### config.mk
export PLATFORM = ihp-sg13g2
export DESIGN_NAME = dct_block_serializer_flat
export DESIGN_NICKNAME = d
export VERILOG_FILES = /design/src/rtl/dct_block_serializer_pkg.sv /design/src/rtl/dct_block_serializer_if.sv /design/src/rtl/dct_block_serializer_sat.sv /design/src/rtl/dct_block_serializer.sv /design/src/flat_wrapper.sv
export SDC_FILE = /design/constraint.sdc
export NUM_CORES = 1
export LEC_CHECK = 0
export ABC_AREA = 0
export BUFFER_PORTS_ARGS = -buffer_cell sg13g2_buf_4
export CORE_MARGIN = 20
export CORE_UTILIZATION = 54
export CTS_BUF_LIST = sg13g2_buf_4 sg13g2_buf_8 sg13g2_buf_16
export DETAILED_ROUTE_END_ITERATION = 10
export PLACE_DENSITY = 0.78
export SLEW_MARGIN = 20
export SYNTH_ARGS = -nofsm -noshare
export SYNTH_HDL_FRONTEND = slang
export SYNTH_HIERARCHICAL = 1
export SYNTH_SLANG_ARGS = --single-unit
### constraint.sdc
create_clock -name clk -period 1.8 [get_ports clk]
set_clock_uncertainty 0.05 [all_clocks]
set_input_delay 0.27 -clock clk [delete_from_list [all_inputs] [get_ports clk]]
set_output_delay 0.27 -clock clk [all_outputs]
set_load 0.02 [all_outputs]
### src/rtl/dct_block_serializer_pkg.sv
// dct_pkg: shared constants, types and helper functions for the DCT block
// serializer slice.
//   LANE_W  width of one packed signed input lane
//   OUT_W   width of one serial signed output element
//   N       block dimension (rows per block, lanes per row)
//   lane()  extracts lane i of a packed row (lane0 is the most significant)
//   sat_s() signed LANE_W -> OUT_W clip with a clipped flag
package dct_pkg;

  localparam int LANE_W = 24;
  localparam int OUT_W  = 22;
  localparam int N      = 4;
  localparam int ROW_W  = N * LANE_W;
  localparam int K_W    = 4;

  typedef enum logic [0:0] {
    FILL  = 1'b0,
    DRAIN = 1'b1
  } state_t;

  typedef struct packed {
    logic             sat;
    logic [OUT_W-1:0] data;
  } sat_t;

  // Lane 0 sits in the top bits of the row, lane N-1 in the bottom bits.
  function automatic logic [LANE_W-1:0] lane(input logic [ROW_W-1:0] row, input int i);
    return row[ROW_W-1-LANE_W*i -: LANE_W];
  endfunction

  // The value fits when every bit from the sign bit down to bit OUT_W-1 agrees;
  // otherwise the sign bit picks the rail.
  function automatic sat_t sat_s(input logic [LANE_W-1:0] v);
    sat_t r;
    if (v[LANE_W-1:OUT_W-1] == {(LANE_W-OUT_W+1){v[LANE_W-1]}}) begin
      r.sat  = 1'b0;
      r.data = v[OUT_W-1:0];
    end else if (v[LANE_W-1] == 1'b0) begin
      r.sat  = 1'b1;
      r.data = {1'b0, {(OUT_W-1){1'b1}}};
    end else begin
      r.sat  = 1'b1;
      r.data = {1'b1, {(OUT_W-1){1'b0}}};
    end
    return r;
  endfunction

endpackage

### src/rtl/dct_block_serializer_if.sv
// dct_block_serializer_if: row input handshake plus serial RAM write port.
//   in_valid/in_ready/in_row   packed 4-lane row input
//   out_stall                  downstream backpressure
//   out_write/out_addr/out_data/out_sat  RAM write strobe, address, element, clip flag
//   block_done                 one-cycle end-of-block pulse
// Modports: slave = serializer view, master = producer/consumer view.
interface dct_block_serializer_if;
  import dct_pkg::*;

  logic             in_valid;
  logic             in_ready;
  logic [ROW_W-1:0] in_row;
  logic             out_stall;
  logic             out_write;
  logic [K_W-1:0]   out_addr;
  logic [OUT_W-1:0] out_data;
  logic             out_sat;
  logic             block_done;

  modport slave (
    input  in_valid, in_row, out_stall,
    output in_ready, out_write, out_addr, out_data, out_sat, block_done
  );

  modport master (
    output in_valid, in_row, out_stall,
    input  in_ready, out_write, out_addr, out_data, out_sat, block_done
  );

endinterface

### src/rtl/dct_block_serializer_sat.sv
// dct_sat: combinational signed clip of one LANE_W element to OUT_W.
//   v        signed input element
//   y        clipped element
//   clipped  1 when v was outside the OUT_W signed range
module dct_sat
  import dct_pkg::*;
(
  input  logic [LANE_W-1:0] v,
  output logic [OUT_W-1:0]  y,
  output logic              clipped
);

  sat_t res_s;

  // Apply the shared clip function to the selected element
  always_comb begin
    res_s = sat_s(v);
  end

  assign y       = res_s.data;
  assign clipped = res_s.sat;

endmodule

### src/rtl/dct_block_serializer.sv
// dct_block_serializer: collects four packed rows of a 4x4 coefficient block,
// then streams the 16 saturated elements one per cycle to a RAM write port.
// TRANSPOSE=1 walks the block column-major for the second DCT pass.
//   clk, rst_n  clock (rising edge) and asynchronous active-low reset
//   bus         dct_block_serializer_if.slave (row input, RAM write output)
module dct_block_serializer
  import dct_pkg::*;
#(
  parameter bit TRANSPOSE = 1'b0
)
(
  input  logic                   clk,
  input  logic                   rst_n,
  dct_block_serializer_if.slave  bus
);

  logic [LANE_W-1:0] blk_r [N][N];
  state_t            state_r;
  logic [1:0]        row_cnt_r;
  logic [K_W-1:0]    k_r;
  logic              in_ready_r;
  logic              out_write_r;
  logic [K_W-1:0]    out_addr_r;
  logic [OUT_W-1:0]  out_data_r;
  logic              out_sat_r;
  logic              block_done_r;

  logic              row_xfer_s;
  logic              elem_xfer_s;
  logic [K_W-1:0]    sel_k_s;
  logic [1:0]        sel_row_s;
  logic [1:0]        sel_col_s;
  logic [LANE_W-1:0] elem_s;
  logic [OUT_W-1:0]  sat_data_s;
  logic              sat_flag_s;

  // Handshakes and the element to be loaded into the output registers at the next edge.
  // In FILL the next element is always k=0 (only row 0 is needed, already stored),
  // in DRAIN it is k+1; the k=15 wrap never loads, so its select value is unused.
  always_comb begin
    row_xfer_s  = (state_r == FILL) && bus.in_valid && in_ready_r;
    elem_xfer_s = (state_r == DRAIN) && out_write_r && !bus.out_stall;
    if (state_r == DRAIN) begin
      sel_k_s = k_r + 4'd1;
    end else begin
      sel_k_s = 4'd0;
    end
    if (TRANSPOSE) begin
      sel_row_s = sel_k_s[1:0];
      sel_col_s = sel_k_s[3:2];
    end else begin
      sel_row_s = sel_k_s[3:2];
      sel_col_s = sel_k_s[1:0];
    end
    elem_s = blk_r[sel_row_s][sel_col_s];
  end

  dct_sat u_sat (
    .v       (elem_s),
    .y       (sat_data_s),
    .clipped (sat_flag_s)
  );

  // Block FSM: row capture in FILL, element walk in DRAIN, registered outputs
  always_ff @(posedge clk or negedge rst_n) begin
    if (!rst_n) begin
      state_r      <= FILL;
      row_cnt_r    <= 2'd0;
      k_r          <= 4'd0;
      in_ready_r   <= 1'b1;
      out_write_r  <= 1'b0;
      out_addr_r   <= 4'd0;
      out_data_r   <= {OUT_W{1'b0}};
      out_sat_r    <= 1'b0;
      block_done_r <= 1'b0;
      for (int r = 0; r < N; r++) begin
        for (int c = 0; c < N; c++) begin
          blk_r[r][c] <= {LANE_W{1'b0}};
        end
      end
    end else begin
      block_done_r <= 1'b0;
      case (state_r)
        FILL: begin
          if (row_xfer_s) begin
            for (int c = 0; c < N; c++) begin
              blk_r[row_cnt_r][c] <= lane(bus.in_row, c);
            end
            row_cnt_r <= row_cnt_r + 2'd1;
            if (row_cnt_r == 2'd3) begin
              // Last row: present element 0 on the very next cycle
              state_r     <= DRAIN;
              in_ready_r  <= 1'b0;
              out_write_r <= 1'b1;
              k_r         <= 4'd0;
              out_addr_r  <= 4'd0;
              out_data_r  <= sat_data_s;
              out_sat_r   <= sat_flag_s;
            end
          end
        end
        DRAIN: begin
          if (elem_xfer_s) begin
            if (k_r == 4'd15) begin
              // Block complete: reopen the input immediately, data/addr hold
              state_r      <= FILL;
              in_ready_r   <= 1'b1;
              out_write_r  <= 1'b0;
              k_r          <= 4'd0;
              row_cnt_r    <= 2'd0;
              block_done_r <= 1'b1;
            end else begin
              k_r        <= sel_k_s;
              out_addr_r <= sel_k_s;
              out_data_r <= sat_data_s;
              out_sat_r  <= sat_flag_s;
            end
          end
        end
        default: begin
          state_r     <= FILL;
          in_ready_r  <= 1'b1;
          out_write_r <= 1'b0;
          row_cnt_r   <= 2'd0;
          k_r         <= 4'd0;
        end
      endcase
    end
  end

  assign bus.in_ready   = in_ready_r;
  assign bus.out_write  = out_write_r;
  assign bus.out_addr   = out_addr_r;
  assign bus.out_data   = out_data_r;
  assign bus.out_sat    = out_sat_r;
  assign bus.block_done = block_done_r;

endmodule
### src/flat_wrapper.sv
// flat-port wrapper written by rule: the top's interface ports become plain ports
module dct_block_serializer_flat import dct_pkg::*;
#(
  parameter bit TRANSPOSE = 1'b0
)
  (clk, rst_n, bus_in_valid, bus_in_row, bus_out_stall, bus_in_ready, bus_out_write, bus_out_addr, bus_out_data, bus_out_sat, bus_block_done);
  dct_block_serializer_if bus_i ();
  input  logic clk;
  input  logic rst_n;
  input wire logic [$bits(bus_i.in_valid)-1:0] bus_in_valid;
  input wire logic [$bits(bus_i.in_row)-1:0] bus_in_row;
  input wire logic [$bits(bus_i.out_stall)-1:0] bus_out_stall;
  output wire logic [$bits(bus_i.in_ready)-1:0] bus_in_ready;
  output wire logic [$bits(bus_i.out_write)-1:0] bus_out_write;
  output wire logic [$bits(bus_i.out_addr)-1:0] bus_out_addr;
  output wire logic [$bits(bus_i.out_data)-1:0] bus_out_data;
  output wire logic [$bits(bus_i.out_sat)-1:0] bus_out_sat;
  output wire logic [$bits(bus_i.block_done)-1:0] bus_block_done;
  assign bus_i.in_valid = bus_in_valid;
  assign bus_i.in_row = bus_in_row;
  assign bus_i.out_stall = bus_out_stall;
  assign bus_in_ready = bus_i.in_ready;
  assign bus_out_write = bus_i.out_write;
  assign bus_out_addr = bus_i.out_addr;
  assign bus_out_data = bus_i.out_data;
  assign bus_out_sat = bus_i.out_sat;
  assign bus_block_done = bus_i.block_done;
  dct_block_serializer #(.TRANSPOSE(TRANSPOSE)) u_core (.clk(clk), .rst_n(rst_n), .bus(bus_i));
endmodule
==> results of run 1 <==
## logic make-up (layout without fill, tap and decap cells)
group	Yosys count	count (layout)	share of synthesized area, %
simple gates	334	334	7.31
buf+inv	224	688	6.69
xor+xnor	3	3	0.115
mux	397	397	19.3
flops	421	421	54.6
compound gates	454	454	12.0
## tightest hold or removal path, delay by kind of cell
| family | cells | cell delay [ns] |
|---|---|---|
| buffers and inverters | 1 | 0.06 |
| AO/OA/AOI/OAI | 1 | 0.04 |
| AND/OR/NAND/NOR | 1 | 0.03 |
## state kept, by name (all words and copies together) (netlist names), 2 cells and up
signal               cells
u_core/bus.out_addr      4
u_core/blk_r           384
u_core/row_cnt_r         2
u_core/k_r               4
u_core/bus.out_data     22
## final cells by class
type                    instances  area [um2]  share of cell area [%]
clock buffers                  66        2780                    6.13
repair buffers                559        6820                    15.1
multi-input cells            1188       14700                    32.5
inverters                      63         363                   0.801
flip-flops and latches        421       20600                    45.5
## timing repair
item,in CTS,in global routing
pin swaps,24,49
setup buffers,12,25
gates resized for setup,35,61
endpoints found under the hold margin,0,2
hold buffers,0,2
endpoints found under the setup margin,30,77
cloned,0,0
## power breakdown
group          switching, mW  internal [mW]
combinational           7.48           7.74
clock                   2.70           4.89
sequential              1.84           18.8
## final timing paths
check,from,to,slack [ns],cells past startpoint
max,u_core/k_r[2]$_DFFE_PN0P_,u_core/bus.out_data[8]$_DFFE_PN0P_,-0.11,13
max reg2reg,u_core/k_r[2]$_DFFE_PN0P_,u_core/bus.out_data[8]$_DFFE_PN0P_,-0.11,13
min,bus_in_row[89],u_core/blk_r[377]$_DFFE_PN0P_,0.04,3
min in group asynchronous,rst_n,u_core/blk_r[310]$_DFFE_PN0P_,0.19,2
max in group asynchronous,rst_n,u_core/blk_r[333]$_DFFE_PN0P_,0.96,5
min reg2reg,u_core/blk_r[43]$_DFFE_PN0P_,u_core/blk_r[43]$_DFFE_PN0P_,0.26,2
## placed cells by master, fill, tap and decap left out, types with 6 or more instances in the layout
| cell type | n |
|---|---|
| buf_8 | 86 |
| and2_1 | 15 |
| buf_1 | 228 |
| nand4_1 | 9 |
| nor2b_1 | 23 |
| mux2_1 | 393 |
| a21oi_2 | 11 |
| buf_2 | 89 |
| nand2b_1 | 7 |
| o21ai_1 | 278 |
| buf_16 | 61 |
| nand2_1 | 71 |
| dfrbpq_1 | 418 |
| a22oi_1 | 28 |
| nand3b_1 | 6 |
| inv_1 | 60 |
| a221oi_1 | 43 |
| buf_4 | 159 |
| a21o_1 | 28 |
| nand3_1 | 34 |
| nor2_1 | 106 |
| or2_1 | 37 |
| a21oi_1 | 66 |
## metal layers
metal   up-vias  track usage [%]
Metal4        6            0.477
Metal1     7763                -
Metal5        -           0.0588
Metal2     7609             25.5
Metal3      557             20.3
## stage by stage
| step | setup slack (ns) | instance area [um2] | instances |
|---|---|---|---|
| 2_1_floorplan | 0.00794 | 37800 | 1833 |
| 3_3_place_gp | -0.0229 | 41700 | 2193 |
| 3_5_place_dp | -0.177 | 41700 | 2195 |
| 4_1_cts | -0.0127 | 44700 | 2272 |
| 5_1_grt | -0.234 | 45300 | 2297 |
| 6_report | -0.114 | 45300 | 2297 |
==> impl_results.md, run 1 <==
- Avg Cell Area, Syn: 20.6 um2
- Synthesized area: 0.0378 mm2
- Vias in the first global route: around 16,000
- Tap Count: 0
- # rows: 69
- Metal3 Routed Length: between 40,000 and 50,000 um
- Startpoint type of the worst setup path: flop
- Static leakage: 1890 nW
- Total GRT Usage: 11.5%
- Clock Path Buffers: 3
- Crit path arrival time: 2.09 ns
- CTS Buf Count: 62
- CP Class: flop to flop
- Synth warn: 5
- Routed WL: between 80,000 and 90,000 um
- Total gr overflow: 0
- Initial core utilization: 54.8%
- Root Buffer: buf_8
- Core Area: ~0.069 mm2
- Worst-path cell chain: buf_8 > buf_8 > mux2_1 > a22oi_1 > o21ai_1 > a21oi_1 > a221oi_1 > buf_2 > buf_2 > buf_2 > a21oi_1 > o21ai_1 > mux2_1
- CTS tree: done
- Violated checks: setup timing
- DR pass1 iterations: 5
- # clock sinks: 421
- Peak VDD IR: 26,700 uV
- Fill cells: 3,006
- Slew headroom: 85.2%
- DP Wirelength: between 60,000 and 70,000 um
- Full die area: 0.0927 mm2
- H-tree levels: 3
- DRT iter0 DRCs: 913
- Final Worst Setup Slack: -0.114 ns
- ANT cells: 0
- Vias: 15,935
- Post-DRT Antenna Nets: 0
- Post-synth top cells: 421 x dfrbpq_1, 393 x mux2_1, 278 x o21ai_1, 110 x nor2_1, 77 x buf_2
- Yosys top cell area share: 54.6%
- Cell area power density: 959 mW/mm2
- Worst EP required: 1.98 ns
- Post-synth top area cell: dfrbpq_1
- IO Pins: 130
- Dominant cells by area after synthesis: dfrbpq_1 55%, mux2_1 19%, o21ai_1 6.7%, nor2_1 2.1%, buf_2 1.9%
- Crit-path leading delay family: compound AO/OA/AOI/OAI gates
- Most used cell, CP: buf_2
- CP endpoint kind: flop
- Port bufs: 129
- Area grow syn2layout: 20.0%
- Via/cell ratio: 6.94
- Status: finished with violations
- Final Max Slew Viols: 0
- Tmin final: 1.91 ns
- Buf+Inv Stages, Crit Path: 5
- Largest net degree at the start of global routing: 9
- Top-count cell post-synth: dfrbpq_1
- Total Nets Final: approximately 2,400
- Final period util: 106%
- Syn Inst Count: 1,833
- Sequential fraction of the synthesis area: 54.6%
- Least-Margin Pin Slew: 0.371 ns
- Max-fanout violation count: 0
- Antenna violations before repair: 0
- Clock slew at reported path FFs: 0.03 ns
- Setup_tns: -0.929 ns
- GPL Wtd Cong: 0.525
- DRC Markers: 0
- Top FF cell, synth: dfrbpq_1
- Fmax: between 500 and 600 MHz
- RSZ-0062 raised after global routing: yes
- Total Power: 43.5 mW
- CP max-delay cell: dfrbpq_2
- Crit-path max FO: 8
- Seq cells post-synth: 421
- Max cap viols: 0
- Share of post-route cells with drive strength above 1: a little under a fifth
- WL per Instance: 36.6 um
- # setup viols final: 21
- Post-synth cell types: 33
- Die W: between 300 and 400 um
- Final Util: around two thirds
- Hold Crit Class: primary input to flop
- Uppermost layer routed: Metal5
- Chip Height: ~300 um
- Synthesized Nets: 1,933
- Clock Latency Late Sink: 0.35 ns
- Hold Slack: approximately 0.044 ns
- Fin. Hold Viols: 0
- DR WL Metal4: between 3000 and 4000 um
- First-pass GRT wire length: 124,000 um
- DRT Metal2 WL: 39,200 um
- CP peak stage delay: 0.21 ns
(Power assumes the default switching activity.)
==> run 2, diff against run 1 <==
--- a/config.mk
+++ b/config.mk
@@ -5,7 +5,7 @@
 export SDC_FILE = /design/constraint.sdc
 export NUM_CORES = 1
 export LEC_CHECK = 0
-export ABC_AREA = 0
+export ABC_AREA = 1
 export BUFFER_PORTS_ARGS = -buffer_cell sg13g2_buf_4
 export CORE_MARGIN = 20
 export CORE_UTILIZATION = 54
==> run 2 against run 1 <==
  * The flow now finishes without violations
  * Power fell by 8.0%
  * Worst setup slack better by 0.18 ns
  * Synthesized area fell by 1.2%
  * Design area down 2.4%
  * Sequential share of layout area rose by 1.1 points
==> impl_results.md, run 2 <==
- CTS Buf Count: between 60 and 70
- IO Pins: 130
- DR WL Metal4: 3690 um
- Clock Path Buffers: 3
- Compound-Gate Fraction of Synth Area: 14.1%
- WL per Instance: ~29 um
- Die W: 303 um
- Non-Filler Instances: 2,866
- Worst EP required: 1.97 ns
- Max reg flops: about 380
- CP Class: flop to flop
- Uppermost layer routed: Metal5
- Clock slew at reported path FFs: 0.03 ns
- Post-Layout Inst Area: between 0.04 and 0.05 mm2
- DP Wirelength: 64,400 um
- Static leakage: between 1500 and 2000 nW
- Largest net degree at the start of global routing: 9
- Crit path arrival time: 1.90 ns
- Post-DRT Antenna Nets: 0
- RSZ-0062 raised after global routing: yes
- Final Max Slew Viols: 0
- Sequential fraction of the synthesis area: roughly 55%
- Clock Latency Late Sink: 0.35 ns
- Most common cell after layout, fill and taps aside: nand2_1
- Tmin final: 1.73 ns
- Area grow syn2layout: 18.6%
- Simple-gate area share of the yosys netlist: between 20% and 30%
- # clock sinks: ~420
- Vias: 18,294
- Syn Inst Count: around 2,400
- DRC Markers: 0
- Chip Height: 303 um
- Vias in the first global route: roughly 18,000
- Post-synth cell types: 23
- ANT cells: 0
- Routed WL: 82,900 um
- DR pass1 iterations: 5
- Placed Cells: 2,790
- Post-DP Area: 0.0411 mm2
- GPL Wtd Cong: around 0.53
- Dominant cells by area after synthesis: dfrbpq_1 55%, nand2_1 15%, o21ai_1 12%, buf_2 3.1%, nor2b_1 2.6%
- Post-synth top area cell: dfrbpq_1
- Most flops, register: u_core/blk_r
- DRT Metal2 WL: 41,600 um
- First-pass GRT wire length: roughly 130,000 um
- Hold Crit Class: primary input to flop
- Fmax: 578 MHz
- Total GRT Usage: 11.5%
- Yosys top cell area share: between 50% and 60%
- CP endpoint kind: flop
- Synthesized Nets: 2,506
- Leading cell types in the layout, fill and taps excluded: 745 x nand2_1, 492 x o21ai_1, 419 x dfrbpq_1
- Crit-path max FO: 8
- Slew headroom: 87.3%
- Main combinational cell family by area after synthesis: simple AND/OR/NAND/NOR gates
- Core Area: 0.0675 mm2
- Max cap viols: 0
- # setup viols final: 0
- Root Buffer: buf_8
- Initial core utilization: between 50 and 60%
- Fin. Hold Viols: 0
- Status: completed
- Seq cells post-synth: between 400 and 500
- Top-count cell post-synth: nand2_1
- Post-synthesis xor/xnor area fraction: 0%
- Synth warn: 5
- Share of post-route cells with drive strength above 1: 12.2%
- Least-Margin Pin Slew: ~0.32 ns
- Port bufs: between 100 and 150
- Via/cell ratio: between 6 and 7
- # rows: 68
- Max-fanout violation count: 0
- Final period util: slightly below 100%
- Antenna violations before repair: 0
- Peak VDD IR: 20,800 uV
- DRT iter0 DRCs: 1,131
- Metal3 Routed Length: approximately 37,000 um
- Fill cells: between 3,000 and 4,000
- Avg Cell Area, Syn: 15.5 um2
- Post-synth top cells: 757 x nand2_1, 492 x o21ai_1, 421 x dfrbpq_1, 128 x buf_2, 115 x inv_1
- Startpoint type of the worst setup path: flop
- Cell area power density: approximately 900 mW/mm2
- CTS tree: done
- Total gr overflow: 0
- Synthesized area: approximately 0.037 mm2
- Full die area: a little over 0.09 mm2
- Top FF cell, synth: dfrbpq_1
- Tap Count: 0
- Total Nets Final: 2,964
- Multiplexer share of the synthesized area: 1.12%
- H-tree levels: 3
[run 2: changes by cell type in the layout (fill, tap and decap cells not counted), moves of 28 or more]
cell | before | now
nand2_1 | 71 | 745
buf_8 | 86 | 37
nand3_1 | 34 | 103
nor2_1 | 106 | 17
or2_1 | 37 | 0
o21ai_1 | 278 | 492
a21o_1 | 28 | 0
a221oi_1 | 43 | 0
nor2b_1 | 23 | 106
nand2b_1 | 7 | 95
mux2_1 | 393 | 23
buf_1 | 228 | 316
inv_1 | 60 | 114
[run 2: final timing paths]
kind | start | end | slack, ns | cells after the start
hold reg to reg | u_core/blk_r[370]$_DFFE_PN0P_ | u_core/blk_r[370]$_DFFE_PN0P_ | 0.24 | 2
setup / recovery | u_core/k_r[0]$_DFFE_PN0P_ | u_core/bus.out_data[3]$_DFFE_PN0P_ | 0.07 | 17
setup reg to reg | u_core/k_r[0]$_DFFE_PN0P_ | u_core/bus.out_data[3]$_DFFE_PN0P_ | 0.07 | 17
hold / removal | bus_in_row[41] | u_core/blk_r[329]$_DFFE_PN0P_ | 0.10 | 3
max in group asynchronous | rst_n | u_core/blk_r[115]$_DFFE_PN0P_ | 0.43 | 6
min in group asynchronous | rst_n | u_core/blk_r[76]$_DFFE_PN0P_ | 0.11 | 1
[run 2: what timing repair did]
item	4_1_cts	5_1_grt
setup buffers	0	10
hold buffers	0	0
pin swaps	1	24
gates resized for setup	4	65
endpoints found under the setup margin	7	197
[run 2: final cells by class]
| type | instances | area [um2] | area share [%] |
|---|---|---|---|
| timing repair buffer | 573 | 5950 | 13.5 |
| inverter | 118 | 664 | 1.50 |
| clock buffer | 66 | 2780 | 6.28 |
| multi-input combinational | 1688 | 14200 | 32.1 |
| sequential | 421 | 20600 | 46.6 |
[run 2: logic make-up after synthesis]
family	count (synthesis)
buffers and inverters	297
AND/OR/NAND/NOR	1086
multiplexers	23
AO/OA/AOI/OAI	579
flip-flops	421
[run 2: per-stage QoR]
step                util [%]  setup slack (ns)  setup TNS, ns  hold slack, ns  total power, mW
floorplan                  -            0.0939              0           0.215             26.7
global placement        60.8           0.00444              0           0.225             31.2
detailed placement      60.9           -0.0326        -0.0504           0.229             31.7
CTS                     65.0           0.00227              0          0.0705             39.3
global route            65.5         -0.000786      -0.000786          0.0658             41.7
finish                  65.5            0.0699              0           0.105             40.0
[run 2: critical path: stages (launching register included)]
cell and delay, ns:
dfrbpq_2 0.20, inv_2 0.04, nand2_2 0.08, buf_4 0.12, buf_1 0.14, nor2b_1 0.09
a21oi_1 0.05, nand2_1 0.06, nand3_1 0.07, nand2_1 0.05, nand2_1 0.06, nand2_2 0.06
inv_1 0.05, o21ai_1 0.07, buf_8 0.13, buf_8 0.08, nand2_1 0.07, mux2_1 0.12
[run 2: metal layers]
metal   up-vias  global-route usage (%)
Metal2     8638                    28.1
Metal4       12                   0.153
Metal1     9057                       -
Metal5        -                  0.0740
Metal3      587                    18.5
[run 2: where the power goes]
group          switching (mW)  internal (mW)
Sequential               1.20           17.3
Clock                    2.69           4.89
Combinational            8.01           5.88
Total                    11.9           28.1
==> run 3, diff against run 2 <==
--- a/config.mk
+++ b/config.mk
@@ -10,8 +10,10 @@
 export CORE_MARGIN = 20
 export CORE_UTILIZATION = 54
 export CTS_BUF_LIST = sg13g2_buf_4 sg13g2_buf_8 sg13g2_buf_16
+export CTS_CLUSTER_DIAMETER = 120
 export DETAILED_ROUTE_END_ITERATION = 10
 export PLACE_DENSITY = 0.78
+export RECOVER_POWER = 25
 export SLEW_MARGIN = 20
 export SYNTH_ARGS = -nofsm -noshare
 export SYNTH_HDL_FRONTEND = slang
==> run 3 against run 2 <==
  * Worst setup slack got worse by 0.011 ns
  * Global-route usage stayed put
  * Sequential cell count unchanged
  * Combinational power about the same
  * Maximum frequency decreased by 0.61%
  * Routed wire length is 0.19% lower
  * Non-clock buffer count unchanged
  * Critical path depth decreased by 3
  * Design area about the same
  * Power about the same
  * Sequential share of layout area about the same
  * Via count about the same
  * Critical path type unchanged
  * Critical endpoint is now u_core/bus.out_data[15]$_DFFE_PN0P_
==> impl_results.md, run 3 (synthesis gave the netlist of run 2 again) <==
- IO Pins: 130
- Share of post-route cells with drive strength above 1: 11.9%
- Least-Margin Pin Slew: 0.340 ns
- Pre-CTS setup slack: -0.0326 ns
- Total GRT Usage: 11.5%
- Hold path depth: 3
- Placed Cells: 2,790
- Post-Layout Inst Area: 0.0442 mm2
- CP Class: flop to flop
- Slew headroom: 86.5%
- Area grow syn2layout: 18.5%
- Worst-path cell chain: nand2_2 > inv_1 > nor3_2 > inv_1 > buf_4 > buf_4 > buf_1 > nand3_1 > nand2_1 > nand2_1 > nand2_1 > nand2_1 > nand2_1 > mux2_1
- R2R Setup Slk: 0.06 ns
- Final Util: 65.5%
- # clock sinks: 421
- Vias: 18,303
- Crit-path max FO: 8
- Int Power: around 28 mW
- Clock Latency Late Sink: 0.34 ns
- Most common cell after layout, fill and taps aside: nand2_1
- Final period util: 96.7%
- Core Area: 0.0675 mm2
- Final Max Slew Viols: 0
- Final Worst Setup Slack: 0.0593 ns
- Leading cell types in the layout, fill and taps excluded: 745 x nand2_1, 492 x o21ai_1, 419 x dfrbpq_1
- DR pass1 iterations: 5
- RR Endpoint: u_core/bus.out_data[15]$_DFFE_PN0P_
- RSZ-0062 raised after global routing: yes
- WL per Instance: 28.9 um
- Via/cell ratio: 6.39
- Reg area: 0.0206 mm2
- Logic gate share of total power: a little over a third
- Total gr overflow: 0
- Peak VDD IR: 20,900 uV
- Multi-input combinational cell area: between 0.01 and 0.015 mm2
- Max-fanout violation count: 0
- Worst EP required: 1.97 ns
- CTS Buf Count: 62
- Crit path arrival time: 1.91 ns
- ANT cells: 0
- Vias in the first global route: 17,894
- Max reg flops: 384
- # rows: a little under 70
- Clock power frac: 19.0%
- Tap Count: 0
- CP endpoint kind: flop
- Clock Path Buffers: 3
- Total Nets Final: approximately 3,000
- Hold Slack: around 0.10 ns
- Cell area power density: 904 mW/mm2
- Hold_sp: bus_in_row[41]
- Most used cell, CP: nand2_1
- Total Power: 40.0 mW
- Most flops, register: u_core/blk_r
- CTS tree: done
- Fill cells: 3,258
- Full die area: 0.0917 mm2
- Post-DP Area: between 0.04 and 0.05 mm2
- Clock slew at reported path FFs: 0.03 ns
- DRC Markers: 0
- Port bufs: roughly 130
- First-pass GRT wire length: 126,000 um
- # setup viols final: 0
- Static leakage: 1770 nW
- Chip Height: approximately 300 um
- Tmin final: roughly 1.7 ns
- DRT iter0 DRCs: 1,073
- Routed WL: 82,700 um
- Setup_tns: 0 ns
- Antenna violations before repair: 0
- Initial core utilization: 55.3%
- Hold EP: u_core/blk_r[329]$_DFFE_PN0P_
- CP peak stage delay: about 0.2 ns
- Path depth of the worst reg2reg path: 14
- Status: completed
- Non-Filler Instances: 2,866
- Fmax: 574 MHz
- Post-DRT Antenna Nets: 0
- Sw Share: 29.7%
- Hold buffer count at CTS: 0
- Root Buffer: buf_8
- Startpoint type of the worst setup path: flop
- Reg2reg start: u_core/k_r[1]$_DFFE_PN0P_
- Hold Crit Class: primary input to flop
- GPL Wtd Cong: ~0.53
- DP Wirelength: 64,400 um
- Largest net degree at the start of global routing: 9
- CP max-delay cell: dfrbpq_2
- Sw Pwr: approximately 12 mW
- H-tree levels: 3
- Sequential share of power: 46.3%
- Max cap viols: 0
- Die W: 303 um
- Worst Setup SP: u_core/k_r[1]$_DFFE_PN0P_
- Fin. Hold Viols: 0
run 3: changes by cell type in the layout (fill, tap and decap cells not counted):
cell   before  now
buf_1     316  325
buf_2      64   57
buf_4     165  164
buf_8      37   36
run 3: worst max-delay path: cells and delay by family (launching register included):
| kind | cells | cell delay [ns] |
|---|---|---|
| buffers and inverters | 5 | 0.65 |
| flip-flops | 1 | 0.20 |
| multiplexers | 1 | 0.09 |
| AND/OR/NAND/NOR | 8 | 0.61 |
run 3: power by group through the flow:
stage          Sequential (mW)  Combinational (mW)  Clock, mW
6_report                  18.5                13.9       7.57
5_1_grt                   18.7                15.1       7.89
4_1_cts                   18.5                13.2       7.58
2_1_floorplan             18.3                8.36          0
3_5_place_dp              18.6                13.1          0
3_3_place_gp              18.5                12.7          0
run 3: cell type report:
type                    instances  area share [%]
repair buffers                573            13.4
multi-input cells            1688            32.2
inverters                     118            1.50
clock buffers                  66            6.28
flip-flops and latches        421            46.7
run 3: timing repair:
item | in CTS | in global routing
gates resized for setup | 4 | 65
setup buffers | 0 | 10
endpoints found under the setup margin | 7 | 197
pin swaps | 1 | 24
hold endpoints to repair | 0 | 0
run 3: metal layers:
metal / part of all wire [%] / vias to the layer above / track usage (%) / routed length [um]
Metal4: 4.8 / 9 / 0.153 / 3980
Metal1: - / 9056 / - / -
Metal3: 45 / 598 / 18.5 / 37400
Metal5: 0.24 / - / 0.0740 / 200
Metal2: 50 / 8640 / 28.1 / 41200
run 3: how the worst max path moves through the flow:
| stage | endpoint | cells after the start |
|---|---|---|
| 2_1_floorplan | u_core/bus.out_data[10]$_DFFE_PN0P_ | 16 |
| 3_3_place_gp | u_core/bus.out_data[2]$_DFFE_PN0P_ | 16 |
| 3_5_place_dp | u_core/bus.out_data[2]$_DFFE_PN0P_ | 16 |
| 4_1_cts | u_core/blk_r[36]$_DFFE_PN0P_ | 10 |
| 5_1_grt | u_core/bus.out_data[11]$_DFFE_PN0P_ | 14 |
| 6_report | u_core/bus.out_data[15]$_DFFE_PN0P_ | 14 |
